## src/rtl/and_filter_n_if.sv

```systemverilog
// Lane inputs, reduction controls and filtered outputs of the AND/OR debounce filter.
// The master drives lanes and controls; the slave (the filter) drives the results.
interface and_filter_n_if #(
    parameter int N = 2
);
    logic [N-1:0] din;
    logic [N-1:0] mask;
    logic         op;
    logic         dout;
    logic         dout_rise;
    logic         dout_fall;
    logic         valid;

    modport master (
        output din, mask, op,
        input  dout, dout_rise, dout_fall, valid
    );

    modport slave (
        input  din, mask, op,
        output dout, dout_rise, dout_fall, valid
    );
endinterface

```

## src/rtl/and_filter_n.sv

```systemverilog
// Synchronises and debounces N asynchronous lanes, then reduces the masked lanes with AND or OR
// into a registered output with edge pulses that are held off until the startup settle time passes.
module and_filter_n #(
    parameter int N           = 2,
    parameter int SYNC_STAGES = 2,
    parameter int FILT_LEN    = 8
) (
    input  logic          clk,
    input  logic          reset_n,
    and_filter_n_if.slave bus
);

    localparam int              CW       = $clog2(FILT_LEN + 1);
    localparam logic [CW-1:0]   CNT_LAST = CW'(FILT_LEN - 1);
    localparam int              START    = SYNC_STAGES + FILT_LEN + 1;
    localparam int              SW       = $clog2(START);
    localparam logic [SW-1:0]   ST_LAST  = SW'(START - 1);

    logic [SYNC_STAGES-1:0] sync_q [N];
    logic [CW-1:0]          cnt_q  [N];
    logic [N-1:0]           stable_q;
    logic [SW-1:0]          st_cnt_q;
    logic                   valid_q;
    logic                   dout_q;
    logic                   rise_q;
    logic                   fall_q;
    logic                   reduced;

    // NOTE: sequential state uses non-blocking assignments so every flop samples pre-edge values.
    always_ff @(posedge clk or negedge reset_n) begin
        if (!reset_n) begin
            for (int i = 0; i < N; i++) begin
                sync_q[i] <= '0;
                cnt_q[i]  <= '0;
            end
            stable_q <= '0;
        end else begin
            for (int i = 0; i < N; i++) begin
                sync_q[i] <= {sync_q[i][SYNC_STAGES-2:0], bus.din[i]};
                // A lane flips only after FILT_LEN consecutive cycles disagreeing with its stable value.
                if (sync_q[i][SYNC_STAGES-1] == stable_q[i]) begin
                    cnt_q[i] <= '0;
                end else if (cnt_q[i] == CNT_LAST) begin
                    stable_q[i] <= sync_q[i][SYNC_STAGES-1];
                    cnt_q[i]    <= '0;
                end else begin
                    cnt_q[i] <= cnt_q[i] + CW'(1);
                end
            end
        end
    end

    // Masked-off lanes become the identity element of the selected reduction.
    always_comb begin
        reduced = bus.op ? |(stable_q & bus.mask) : &(stable_q | ~bus.mask);
    end

    always_ff @(posedge clk or negedge reset_n) begin
        if (!reset_n) begin
            st_cnt_q <= '0;
            valid_q  <= 1'b0;
        end else if (!valid_q) begin
            if (st_cnt_q == ST_LAST) begin
                valid_q <= 1'b1;
            end else begin
                st_cnt_q <= st_cnt_q + SW'(1);
            end
        end
    end

    // Pulses are gated by the pre-edge valid, so the edge that raises valid never pulses.
    always_ff @(posedge clk or negedge reset_n) begin
        if (!reset_n) begin
            dout_q <= 1'b0;
            rise_q <= 1'b0;
            fall_q <= 1'b0;
        end else begin
            dout_q <= reduced;
            rise_q <= valid_q &  reduced & ~dout_q;
            fall_q <= valid_q & ~reduced &  dout_q;
        end
    end

    assign bus.dout      = dout_q;
    assign bus.dout_rise = rise_q;
    assign bus.dout_fall = fall_q;
    assign bus.valid     = valid_q;

endmodule

```

## src/flat_wrapper.sv

```systemverilog
// flat-port wrapper written by rule: the top's interface ports become plain ports
module and_filter_n_flat 
#(
    parameter int N           = 2,
    parameter int SYNC_STAGES = 2,
    parameter int FILT_LEN    = 8
)
  (clk, reset_n, bus_din, bus_mask, bus_op, bus_dout, bus_dout_rise, bus_dout_fall, bus_valid);
  and_filter_n_if #(.N(N)) bus_i ();
  input  logic clk;
  input  logic reset_n;
  input wire logic [$bits(bus_i.din)-1:0] bus_din;
  input wire logic [$bits(bus_i.mask)-1:0] bus_mask;
  input wire logic [$bits(bus_i.op)-1:0] bus_op;
  output wire logic [$bits(bus_i.dout)-1:0] bus_dout;
  output wire logic [$bits(bus_i.dout_rise)-1:0] bus_dout_rise;
  output wire logic [$bits(bus_i.dout_fall)-1:0] bus_dout_fall;
  output wire logic [$bits(bus_i.valid)-1:0] bus_valid;
  assign bus_i.din = bus_din;
  assign bus_i.mask = bus_mask;
  assign bus_i.op = bus_op;
  assign bus_dout = bus_i.dout;
  assign bus_dout_rise = bus_i.dout_rise;
  assign bus_dout_fall = bus_i.dout_fall;
  assign bus_valid = bus_i.valid;
  and_filter_n #(.N(N), .SYNC_STAGES(SYNC_STAGES), .FILT_LEN(FILT_LEN)) u_core (.clk(clk), .reset_n(reset_n), .bus(bus_i));
endmodule
```

## config.mk

```make
export PLATFORM = asap7
export DESIGN_NAME = and_filter_n_flat
export DESIGN_NICKNAME = d
export VERILOG_FILES = /design/src/rtl/and_filter_n_if.sv /design/src/rtl/and_filter_n.sv /design/src/flat_wrapper.sv
export SDC_FILE = /design/constraint.sdc
export NUM_CORES = 1
export LEC_CHECK = 0
export ABC_AREA = 1
export BUFFER_PORTS_ARGS = -buffer_cell BUFx2_ASAP7_75t_R
export CORE_MARGIN = 1.5
export CORE_UTILIZATION = 35
export CORNER = BC
export CTS_CLUSTER_SIZE = 24
export DETAILED_ROUTE_END_ITERATION = 6
export PLACE_DENSITY = 0.53
export SETUP_SLACK_MARGIN = 15.0
export SLEW_MARGIN = 20
export SYNTH_ARGS = -nofsm -noshare
export SYNTH_HDL_FRONTEND = slang
export SYNTH_SLANG_ARGS = --single-unit
```

## constraint.sdc

```tcl
# times in ps, capacitances in fF
create_clock -name clk -period 220 [get_ports clk]
set_input_delay 44 -clock clk [delete_from_list [all_inputs] [get_ports clk]]
set_output_delay 44 -clock clk [all_outputs]
set_load 2 [all_outputs]
```

==> flow_metrics.env, run 1 <==
export IMPL_status="completed"
export IMPL_slew_viol_final=0
export IMPL_clk_latency_ps=35
export IMPL_final_cells=176
export IMPL_cts_max_path_buffers=2
export IMPL_cts_tree="built"
export IMPL_final_cell_mix="22 x DFFASRHQNx1, 22 x TIEHIx1, 19 x INVx1, 16 x NAND2x1, 13 x BUFx2"
export IMPL_path_delay_family="flip-flops"
export IMPL_endpoint_kind="output pin"
export IMPL_grt_pass1_wl_um=339
export IMPL_r2r_worst_path_cells=3
export IMPL_startpoint_type="flop"
export IMPL_routed_via_density=4.625
export IMPL_synth_seq_cells=22
export IMPL_post_cts_setup_buffers=0
export IMPL_ctsHoldBuffers=0
export IMPL_cp_arrival_ps=135
export IMPL_worstReg2RegStart="u_core.st_cnt_q[0]$_DFFE_PN0P_"
export IMPL_cts_buffers=3
export IMPL_fin_crit_sh_pct=81.24
export IMPL_cts_resized=0
export IMPL_wl_m2_um=90
export IMPL_max_stage_delay_ps=62
export IMPL_finalHoldViolations=0
export IMPL_relSlewSlack_pct=78.12
export IMPL_critPathKind="flop to output pin"
export IMPL_top_layer="M5"
export IMPL_tightest_slew_ps=70.01
export IMPL_firstDrtPassIters=3
export IMPL_die_w_um=9.556
export IMPL_p_leak_nw=7.763
export IMPL_m3_length_um=82
export IMPL_dp_cells=172
export IMPL_io_buffers=10
export IMPL_total_power_mw=0.4044
export IMPL_overflow=0
export IMPL_area_growth_pct=21.99
export IMPL_rsz0062_at_grt="no"
export IMPL_synthCells=96
export IMPL_synth_warnings=1
export IMPL_cts_clk_slew_worst_paths_ps=27
export IMPL_die_y_um=9.556
export IMPL_vias=814
export IMPL_whs_endpoint="u_core.sync_q[2]$_DFF_PN0_"
export IMPL_grt_max_degree=23
export IMPL_floorplan_core_area_sq_um=40.58
export IMPL_synth_area_sq_um=15.05
export IMPL_hold_depth=1
export IMPL_worstPathRequired_ps=176
export IMPL_nets=138
export IMPL_finalClockSkew_ps=2.802
export IMPL_path_cells="INVx2, BUFx2"
export IMPL_wirelength_um=193
export IMPL_finalWeightedCongestion=0.4641
export IMPL_synth_area_per_cell_sq_um=0.1567
export IMPL_crit_path_max_fanout=5
export IMPL_start_util_pct=37.08
export IMPL_drt_initial_drc_count=6
export IMPL_setup_viol=0
export IMPL_row_count=23
export IMPL_period_minus_slack_ps=178.7
export IMPL_cp_startpoint="u_core.bus.valid$_DFF_PN0_"
export IMPL_fmax_mhz=5595
export IMPL_wl_m4_um=12
export IMPL_cts_sinks=22
export IMPL_tns_ps=0
export IMPL_drcViolationCount=0
export IMPL_diodes=0
export IMPL_r2r_end="u_core.st_cnt_q[3]$_DFFE_PN0P_"
export IMPL_yosysSeqAreaShare_pct=55.43
export IMPL_r2r_setup_slack_ps=87
export IMPL_final_antenna_net_count=0
export IMPL_nFillCells=211
export IMPL_holdCritPathClass="input port to flop"
export IMPL_worst_ir_drop_vdd_uv=5596
export IMPL_hpwlAfterDp_um=150.5
export IMPL_cts_root_buf="BUFx2"
export IMPL_wl_per_cell_um=1.097
export IMPL_die_area_sq_um=91.32
export IMPL_critPathBufInv=2
export IMPL_cts_max_level=1
export IMPL_dpl_cell_area_sq_um=17.96
export IMPL_drive_gt1_share_pct=20.00
export IMPL_hold_start="bus_din[0]"
export IMPL_track_usage_pct=2.921
export IMPL_stdcell_area_sq_um=18.36
export IMPL_io_pins=11
export IMPL_maxCapViolations=0
export IMPL_cp_slowest_cell="DFFASRHQNx1"
export IMPL_power_density_mw_per_mm2=22030
export IMPL_ys_types=20
export IMPL_grt_pass1_vias=774
-- worst reg2reg max path, stage by stage, from the launching register on --
cell and delay, ps:
DFFASRHQNx1 61, NOR2x1 22, NAND3x1 13, XOR2x2 27
-- cell usage after synthesis --
cell | n | share of area, %
DFFASRHQNx1 | 22 | 55
INVx1 | 19 | 5.5
NAND2x1 | 16 | 9.3
AND3x1 | 6 | 3.5
AND2x2 | 4 | 2.3
NAND3x1 | 4 | 4.3
OAI21x1 | 4 | 3.1
XOR2x2 | 4 | 4.3
AOI21x1 | 3 | 2.3
NOR2x1 | 3 | 1.7
NOR3x1 | 2 | 2.1
AO21x1 | 1 | 0.58
AOI22x1 | 1 | 0.97
BUFx2 | 1 | 0.48
INVx2 | 1 | 0.39
INVx4 | 1 | 0.58
NAND2x2 | 1 | 0.97
OA21x2 | 1 | 0.68
TIEHIx1 | 1 | 0.29
XOR2x1 | 1 | 1.2
-- metrics by stage --
stage          setup slack, ps  hold slack [ps]  utilization (%)
2_1_floorplan            92.81            27.10                -
3_3_place_gp             83.16            31.20            44.27
3_5_place_dp             82.51            31.65            44.27
4_1_cts                  39.48            3.485            45.24
5_1_grt                  35.76            2.613            45.24
6_report                 41.27            4.713            45.24
-- power by group --
part / switching [mW] / leakage [nW] / total, mW / internal [mW]
clock network: 0.0450 / 0.283 / 0.0840 / 0.0390
logic: 0.0672 / 5.04 / 0.126 / 0.0589
registers: 0.0342 / 2.44 / 0.194 / 0.160
total: 0.146 / 7.76 / 0.404 / 0.258
-- metal layers --
metal	vias to the layer above	GRT usage (%)
M1	332	-
M2	452	7.108
M3	23	4.887
M4	7	1.277
M5	0	1.182
M6	0	0
M7	-	0
-- final cells by class --
cell class	instances	area (sq um)	share of cell area (%)
Tap cell	46	1.341	7.307
Inverter	21	0.9769	5.322
Tie cell	22	0.9623	5.242
Timing Repair Buffer	10	0.7290	3.971
Multi-Input combinational cell	51	5.613	30.58
Clock buffer	4	0.3937	2.145
Sequential cell	22	8.340	45.43
-- registers in the layout (all words and copies together) (netlist names) --
register / flops
u_core.cnt_q: 8
u_core.bus.dout: 1
u_core.bus.dout_fall: 1
u_core.st_cnt_q: 4
u_core.stable_q: 2
u_core.bus.dout_rise: 1
u_core.bus.valid: 1
u_core.sync_q: 4
-- logic make-up (layout without fill, tap and decap cells) --
logic type,count (synthesis),count (layout),synth area share [%]
DFF,22,22,55.43
xor gates and xnor gates,5,5,5.426
buffers and inverters,22,35,6.977
other,1,22,0.2907
AOI/OAI and AO/OA,10,10,7.655
and+or+nand+nor,36,36,24.22
-- how the worst max path moves through the flow --
stage | end | slack (ps) | cells after the start
2_1_floorplan | u_core.st_cnt_q[3]$_DFFE_PN0P_ | 93 | 3
3_3_place_gp | bus_valid | 83 | 2
3_5_place_dp | bus_valid | 83 | 2
4_1_cts | bus_valid | 39 | 2
5_1_grt | bus_valid | 36 | 2
6_report | bus_valid | 41 | 2
(Power assumes the default switching activity.)
==> inputs of run 2 (changes only) <==
clock period = 180 ps   (was 220 ps; I/O delays follow)
==> run 2 against run 1 <==
  * Die area stayed put
  * Sequential share of layout area is 0.57 points lower
  * First-iteration DRC count grew to 3.2 times the previous value
  * Sequential power is 23% higher
  * Global-route usage is 0.17 points higher
  * Total power is 23% higher
  * Clock skew hardly changed
  * Flip-flop and latch count stayed put
  * Register-to-register slack worse by 39 ps
  * Non-clock buffer count is 3 higher
==> flow_metrics.env, run 2 (synthesis results as in run 1) <==
export IMPL_status="completed"
export IMPL_drt_initial_drc_count=19
export IMPL_hpwlAfterDp_um=160.3
export IMPL_clk_latency_ps=35
export IMPL_wl_per_cell_um=1.123
export IMPL_vias=831
export IMPL_drcViolationCount=0
export IMPL_firstDrtPassIters=2
export IMPL_power_density_mw_per_mm2=26680
export IMPL_tns_ps=0
export IMPL_die_y_um=9.556
export IMPL_relSlewSlack_pct=77.27
export IMPL_r2r_end="u_core.st_cnt_q[3]$_DFFE_PN0P_"
export IMPL_io_buffers=10
export IMPL_period_minus_slack_ps=152.3
export IMPL_cts_max_level=1
export IMPL_hold_ws_ps=4.799
export IMPL_holdCritPathClass="input port to asynchronous set/reset pin"
export IMPL_fmax_mhz=6567
export IMPL_finalHoldViolations=0
export IMPL_io_pins=11
export IMPL_nets=141
export IMPL_cts_buffers=3
export IMPL_dp_slack_ps=47.56
export IMPL_finalClockSkew_ps=2.811
export IMPL_rsz0062_at_grt="no"
export IMPL_maxCapViolations=0
export IMPL_largest_reg_flops=8
export IMPL_startpoint_type="flop"
export IMPL_final_antenna_net_count=0
export IMPL_floorplan_core_area_sq_um=40.58
export IMPL_grt_pass1_vias=826
export IMPL_total_power_mw=0.4960
export IMPL_cp_arrival_ps=116
export IMPL_critPathKind="flop to output pin"
export IMPL_setup_viol=0
export IMPL_wirelength_um=201
export IMPL_cts_tree="built"
export IMPL_slew_viol_final=0
export IMPL_final_cell_mix="22 x DFFASRHQNx1, 22 x TIEHIx1, 19 x INVx1, 16 x NAND2x1, 15 x BUFx2"
export IMPL_fin_crit_sh_pct=84.59
export IMPL_regMostFlops="u_core.cnt_q"
export IMPL_final_setup_worst_slack_ps=27.73
export IMPL_wl_m2_um=90
export IMPL_cts_max_path_buffers=2
export IMPL_die_area_sq_um=91.32
export IMPL_crit_path_max_fanout=4
export IMPL_drive_gt1_share_pct=21.80
export IMPL_cts_root_buf="BUFx2"
export IMPL_cts_sinks=22
export IMPL_postLayoutCoreUtil_pct=45.81
export IMPL_r2r_setup_slack_ps=48
export IMPL_wl_m4_um=11
export IMPL_start_util_pct=37.08
export IMPL_worst_ir_drop_vdd_uv=5921
export IMPL_die_w_um=9.556
export IMPL_grt_max_degree=23
export IMPL_worstPathRequired_ps=144
export IMPL_p_leak_nw=7.954
export IMPL_worstReg2RegStart="u_core.st_cnt_q[0]$_DFFE_PN0P_"
export IMPL_r2r_worst_path_cells=3
export IMPL_diodes=0
export IMPL_row_count=23
export IMPL_grt_pass1_wl_um=355
export IMPL_finalWeightedCongestion=0.4708
export IMPL_cts_clk_slew_worst_paths_ps=27
export IMPL_reg_largest_list="u_core.cnt_q: 8 flops, u_core.st_cnt_q: 4 flops, u_core.sync_q: 4 flops"
export IMPL_track_usage_pct=3.089
export IMPL_m3_length_um=92
export IMPL_tightest_slew_ps=72.73
export IMPL_routed_via_density=4.642
export IMPL_overflow=0
export IMPL_endpoint_kind="output pin"
export IMPL_area_growth_pct=23.54
==> run 2: report_power, final <==
group / internal [mW] / total [mW] / switching, mW
registers: 0.196 / 0.238 / 0.0420
clock network: 0.0477 / 0.102 / 0.0546
logic: 0.0728 / 0.156 / 0.0832
total: 0.316 / 0.496 / 0.180
==> run 2: timing repair <==
action / in CTS / in global routing
endpoints found under the hold margin: 2 / 0
endpoints found under the setup margin: 1 / 0
hold buffers: 2 / 0
setup buffers: 1 / 0
gates resized for setup: 0 / 0
==> run 2: metrics by stage <==
step                      std cells  cell area (sq um)
after floorplan                 117              15.97
after global placement          172              17.96
after detailed placement        172              17.96
after CTS                       179              18.59
after global routing            179              18.59
final                           179              18.59
==> run 2: critical path, cell delays in order, from the launching register on <==
cell,delay [ps]
DFFASRHQNx1,49
INVx2,14
BUFx2,18
==> run 2: final cells by class <==
type,count,area [sq um]
clock buffers,4,0.3937
fillers,211,21.99
inverters,21,0.9769
multi-input cells,51,5.613
flip-flops and latches,22,8.340
well taps,46,1.341
tie cells,22,0.9623
repair buffers,13,0.9623
==> run 2: worst max-delay path by stage <==
stage	start	endpoint	slack, ps
finish	u_core.bus.valid$_DFF_PN0_	bus_valid	28
global route	u_core.bus.valid$_DFF_PN0_	bus_valid	22
CTS	u_core.bus.valid$_DFF_PN0_	bus_valid	26
detailed placement	u_core.st_cnt_q[0]$_DFFE_PN0P_	u_core.st_cnt_q[3]$_DFFE_PN0P_	48
global placement	u_core.st_cnt_q[0]$_DFFE_PN0P_	u_core.st_cnt_q[3]$_DFFE_PN0P_	50
floorplan	u_core.st_cnt_q[0]$_DFFE_PN0P_	u_core.st_cnt_q[3]$_DFFE_PN0P_	53
==> run 2: metal layers <==
layer,global-route usage (%),part of all wire (%),up-vias
M1,-,-,338
M2,7.108,45,467
M3,5.550,46,21
M4,1.232,5.5,5
M5,1.324,3.0,0
M6,0,0,0
M7,0,0,-
==> inputs of run 3 (changes only) <==
ABC_AREA = 0   (was 1)
PLACE_DENSITY = 0.55   (was 0.53)
clock period = 125 ps   (was 180 ps; I/O delays follow)
==> run 3 against run 2 <==
  * The flow now finishes with violations (negative setup slack)
  * Global-route usage about the same
  * Via count is 2.0% lower
  * Sequential power rose by 24%
  * Largest power group unchanged
  * Highest routed layer unchanged
==> flow_metrics.env, run 3 <==
export IMPL_final_antenna_net_count=0
export IMPL_cts_clk_slew_worst_paths_ps=26
export IMPL_critPathKind="flop to output pin"
export IMPL_io_pins=11
export IMPL_cts_max_level=1
export IMPL_synth_warnings=1
export IMPL_grt_pass1_vias=850
export IMPL_startpoint_type="flop"
export IMPL_row_count=22
export IMPL_largest_reg_flops=8
export IMPL_hold_ws_ps=7.379
export IMPL_period_minus_slack_ps=144.5
export IMPL_die_y_um=9.200
export IMPL_finalClockSkew_ps=2.957
export IMPL_path_delay_family="flip-flops"
export IMPL_critPathBufInv=3
export IMPL_dpl_cell_area_sq_um=17.35
export IMPL_holdCritPathClass="input port to asynchronous set/reset pin"
export IMPL_max_stage_delay_ps=52
export IMPL_worstPathRequired_ps=100
export IMPL_path_cells="INVx3, BUFx6f, BUFx6f"
export IMPL_cp_arrival_ps=120
export IMPL_area_growth_pct=43.12
export IMPL_crit_path_max_fanout=2
export IMPL_synth_ff_type="DFFASRHQNx1"
export IMPL_violations="negative setup slack"
export IMPL_wirelength_um=198
export IMPL_grt_pass1_wl_um=338
export IMPL_tightest_slew_ps=70.81
export IMPL_final_cell_mix="24 x BUFx3, 22 x DFFASRHQNx1, 22 x TIEHIx1, 14 x BUFx2, 11 x INVx1"
export IMPL_final_setup_worst_slack_ps=-19.51
export IMPL_ys_types=21
export IMPL_synth_area_per_cell_sq_um=0.1819
export IMPL_critPathMostFrequentCell="BUFx6f"
export IMPL_cp_slowest_cell="DFFASRHQNx1"
export IMPL_cts_sinks=22
export IMPL_drt_initial_drc_count=15
export IMPL_finalWeightedCongestion=0.4842
export IMPL_wl_per_cell_um=1.106
export IMPL_cts_tree="built"
export IMPL_synth_area_leaders="DFFASRHQNx1 62%, XOR2x2 6.0%, AND2x2 3.9%"
export IMPL_worst_ir_drop_vdd_uv=9271
export IMPL_start_util_pct=36.80
export IMPL_nets=144
export IMPL_endpoint_kind="output pin"
export IMPL_maxCapViolations=0
export IMPL_nFillCells=204
export IMPL_status="finished, violations left"
export IMPL_layout_commonest_cell="BUFx3"
export IMPL_yosysSeqAreaShare_pct=61.97
export IMPL_cts_root_buf="BUFx2"
export IMPL_async_flop_share_pct=100.0
export IMPL_synth_area_sq_um=13.46
export IMPL_die_w_um=9.200
export IMPL_hpwlAfterDp_um=146.4
export IMPL_stdcell_area_sq_um=19.26
export IMPL_p_leak_nw=10.39
export IMPL_cts_buffers=3
export IMPL_track_usage_pct=3.050
export IMPL_m3_length_um=96
export IMPL_yosysMostFrequentCell="DFFASRHQNx1"
export IMPL_io_buffers=10
export IMPL_wl_m2_um=83
export IMPL_setup_viol=7
export IMPL_fin_crit_sh_pct=115.6
export IMPL_reg_largest_list="u_core.cnt_q: 8 flops, u_core.st_cnt_q: 4 flops, u_core.sync_q: 4 flops"
export IMPL_drcViolationCount=0
export IMPL_rsz0062_at_grt="yes"
export IMPL_relSlewSlack_pct=77.87
export IMPL_slew_viol_final=0
export IMPL_drive_gt1_share_pct=46.67
export IMPL_die_area_sq_um=84.64
export IMPL_tns_ps=-56.07
export IMPL_synthCells=74
export IMPL_power_density_mw_per_mm2=34990
export IMPL_finalHoldViolations=0
export IMPL_synth_seq_cells=22
export IMPL_clk_latency_ps=34
export IMPL_wl_m4_um=9
export IMPL_fmax_mhz=6920
export IMPL_routed_via_density=4.547
export IMPL_diodes=0
export IMPL_yosysTopAreaCell="DFFASRHQNx1"
export IMPL_firstDrtPassIters=2
export IMPL_postLayoutCoreUtil_pct=52.67
export IMPL_grt_max_degree=23
export IMPL_vias=814
export IMPL_cts_max_path_buffers=2
export IMPL_synth_top_cell_area_share_pct=61.97
export IMPL_synth_common_cells="22 x DFFASRHQNx1, 12 x INVx1, 6 x AND2x2"
export IMPL_regMostFlops="u_core.cnt_q"
export IMPL_overflow=0
export IMPL_floorplan_core_area_sq_um=36.57
run 3: changes by cell type in the layout (fill, tap and decap cells not counted), moves of 2 or more:
| cell | delta |
|---|---|
| OR3x1 | +3 |
| NAND3x1 | -4 |
| AND3x1 | -2 |
| INVx1 | -8 |
| BUFx3 | +23 |
| XNOR2x2 | +2 |
| NAND2x1 | -15 |
| BUFx6f | +2 |
| OAI21x1 | -2 |
run 3: report_power, final:
part           internal [mW]  total (mW)  switching [mW]
Clock                 0.0330       0.108          0.0752
Combinational          0.168       0.269           0.101
Sequential             0.265       0.296          0.0309
run 3: layout make-up:
| type | instances | area, sq um | area share, % |
|---|---|---|---|
| Sequential cell | 22 | 8.340 | 43.30 |
| Multi-Input combinational cell | 38 | 4.651 | 24.15 |
| Timing Repair Buffer | 37 | 3.193 | 16.58 |
| Tap cell | 44 | 1.283 | 6.662 |
| Tie cell | 22 | 0.9623 | 4.996 |
| Inverter | 13 | 0.6124 | 3.179 |
| Clock buffer | 3 | 0.2187 | 1.136 |
run 3: stage by stage:
step / setup slack (ps) / instances / power, mW
after floorplan: -15.39 / 95 / 0.4624
after global routing: -24.20 / 179 / 0.6978
after CTS: -19.66 / 176 / 0.6573
final: -19.51 / 179 / 0.6739
after global placement: -1.232 / 160 / 0.5166
after detailed placement: -2.609 / 160 / 0.5194
run 3: metal layers:
layer	track usage, %	vias to the layer above	part of all wire, %
M1	-	331	-
M2	6.176	449	42
M3	6.008	24	48
M4	1.039	10	4.5
M5	1.713	0	4.5
M6	0	0	0
M7	0	-	0
run 3: path summary, 6_finish.rpt:
path                       depth (start not counted)                  startpoint                        endpoint  slack, ps
hold reg to reg                                    1  u_core.sync_q[2]$_DFF_PN0_      u_core.sync_q[3]$_DFF_PN0_         29
setup reg to reg                                   5  u_core.bus.valid$_DFF_PN0_  u_core.st_cnt_q[3]$_DFFE_PN0P_        -18
max in group asynchronous                          2                     reset_n       u_core.cnt_q[6]$_DFF_PN0_        100
setup / recovery                                   3  u_core.bus.valid$_DFF_PN0_                       bus_valid        -20
hold / removal                                     2                     reset_n  u_core.bus.dout_fall$_DFF_PN0_          7
min in group clk                                   3                  bus_din[1]      u_core.sync_q[0]$_DFF_PN0_         11
run 3: cell families after synthesis:
kind of cell	count (synthesis)	share of synthesized area (%)
DFF	22	61.97
xor gates and xnor gates	7	8.342
buffers and inverters	13	4.442
AOI/OAI and AO/OA	9	8.342
and+or+nand+nor	22	16.58
other	1	0.3250
run 3: repair_timing:
action	CTS	global route
pin swaps	12	3
setup buffers	8	3
gates resized for setup	9	1
setup endpoints to repair	21	22
hold buffers	5	0
hold endpoints to repair	24	0
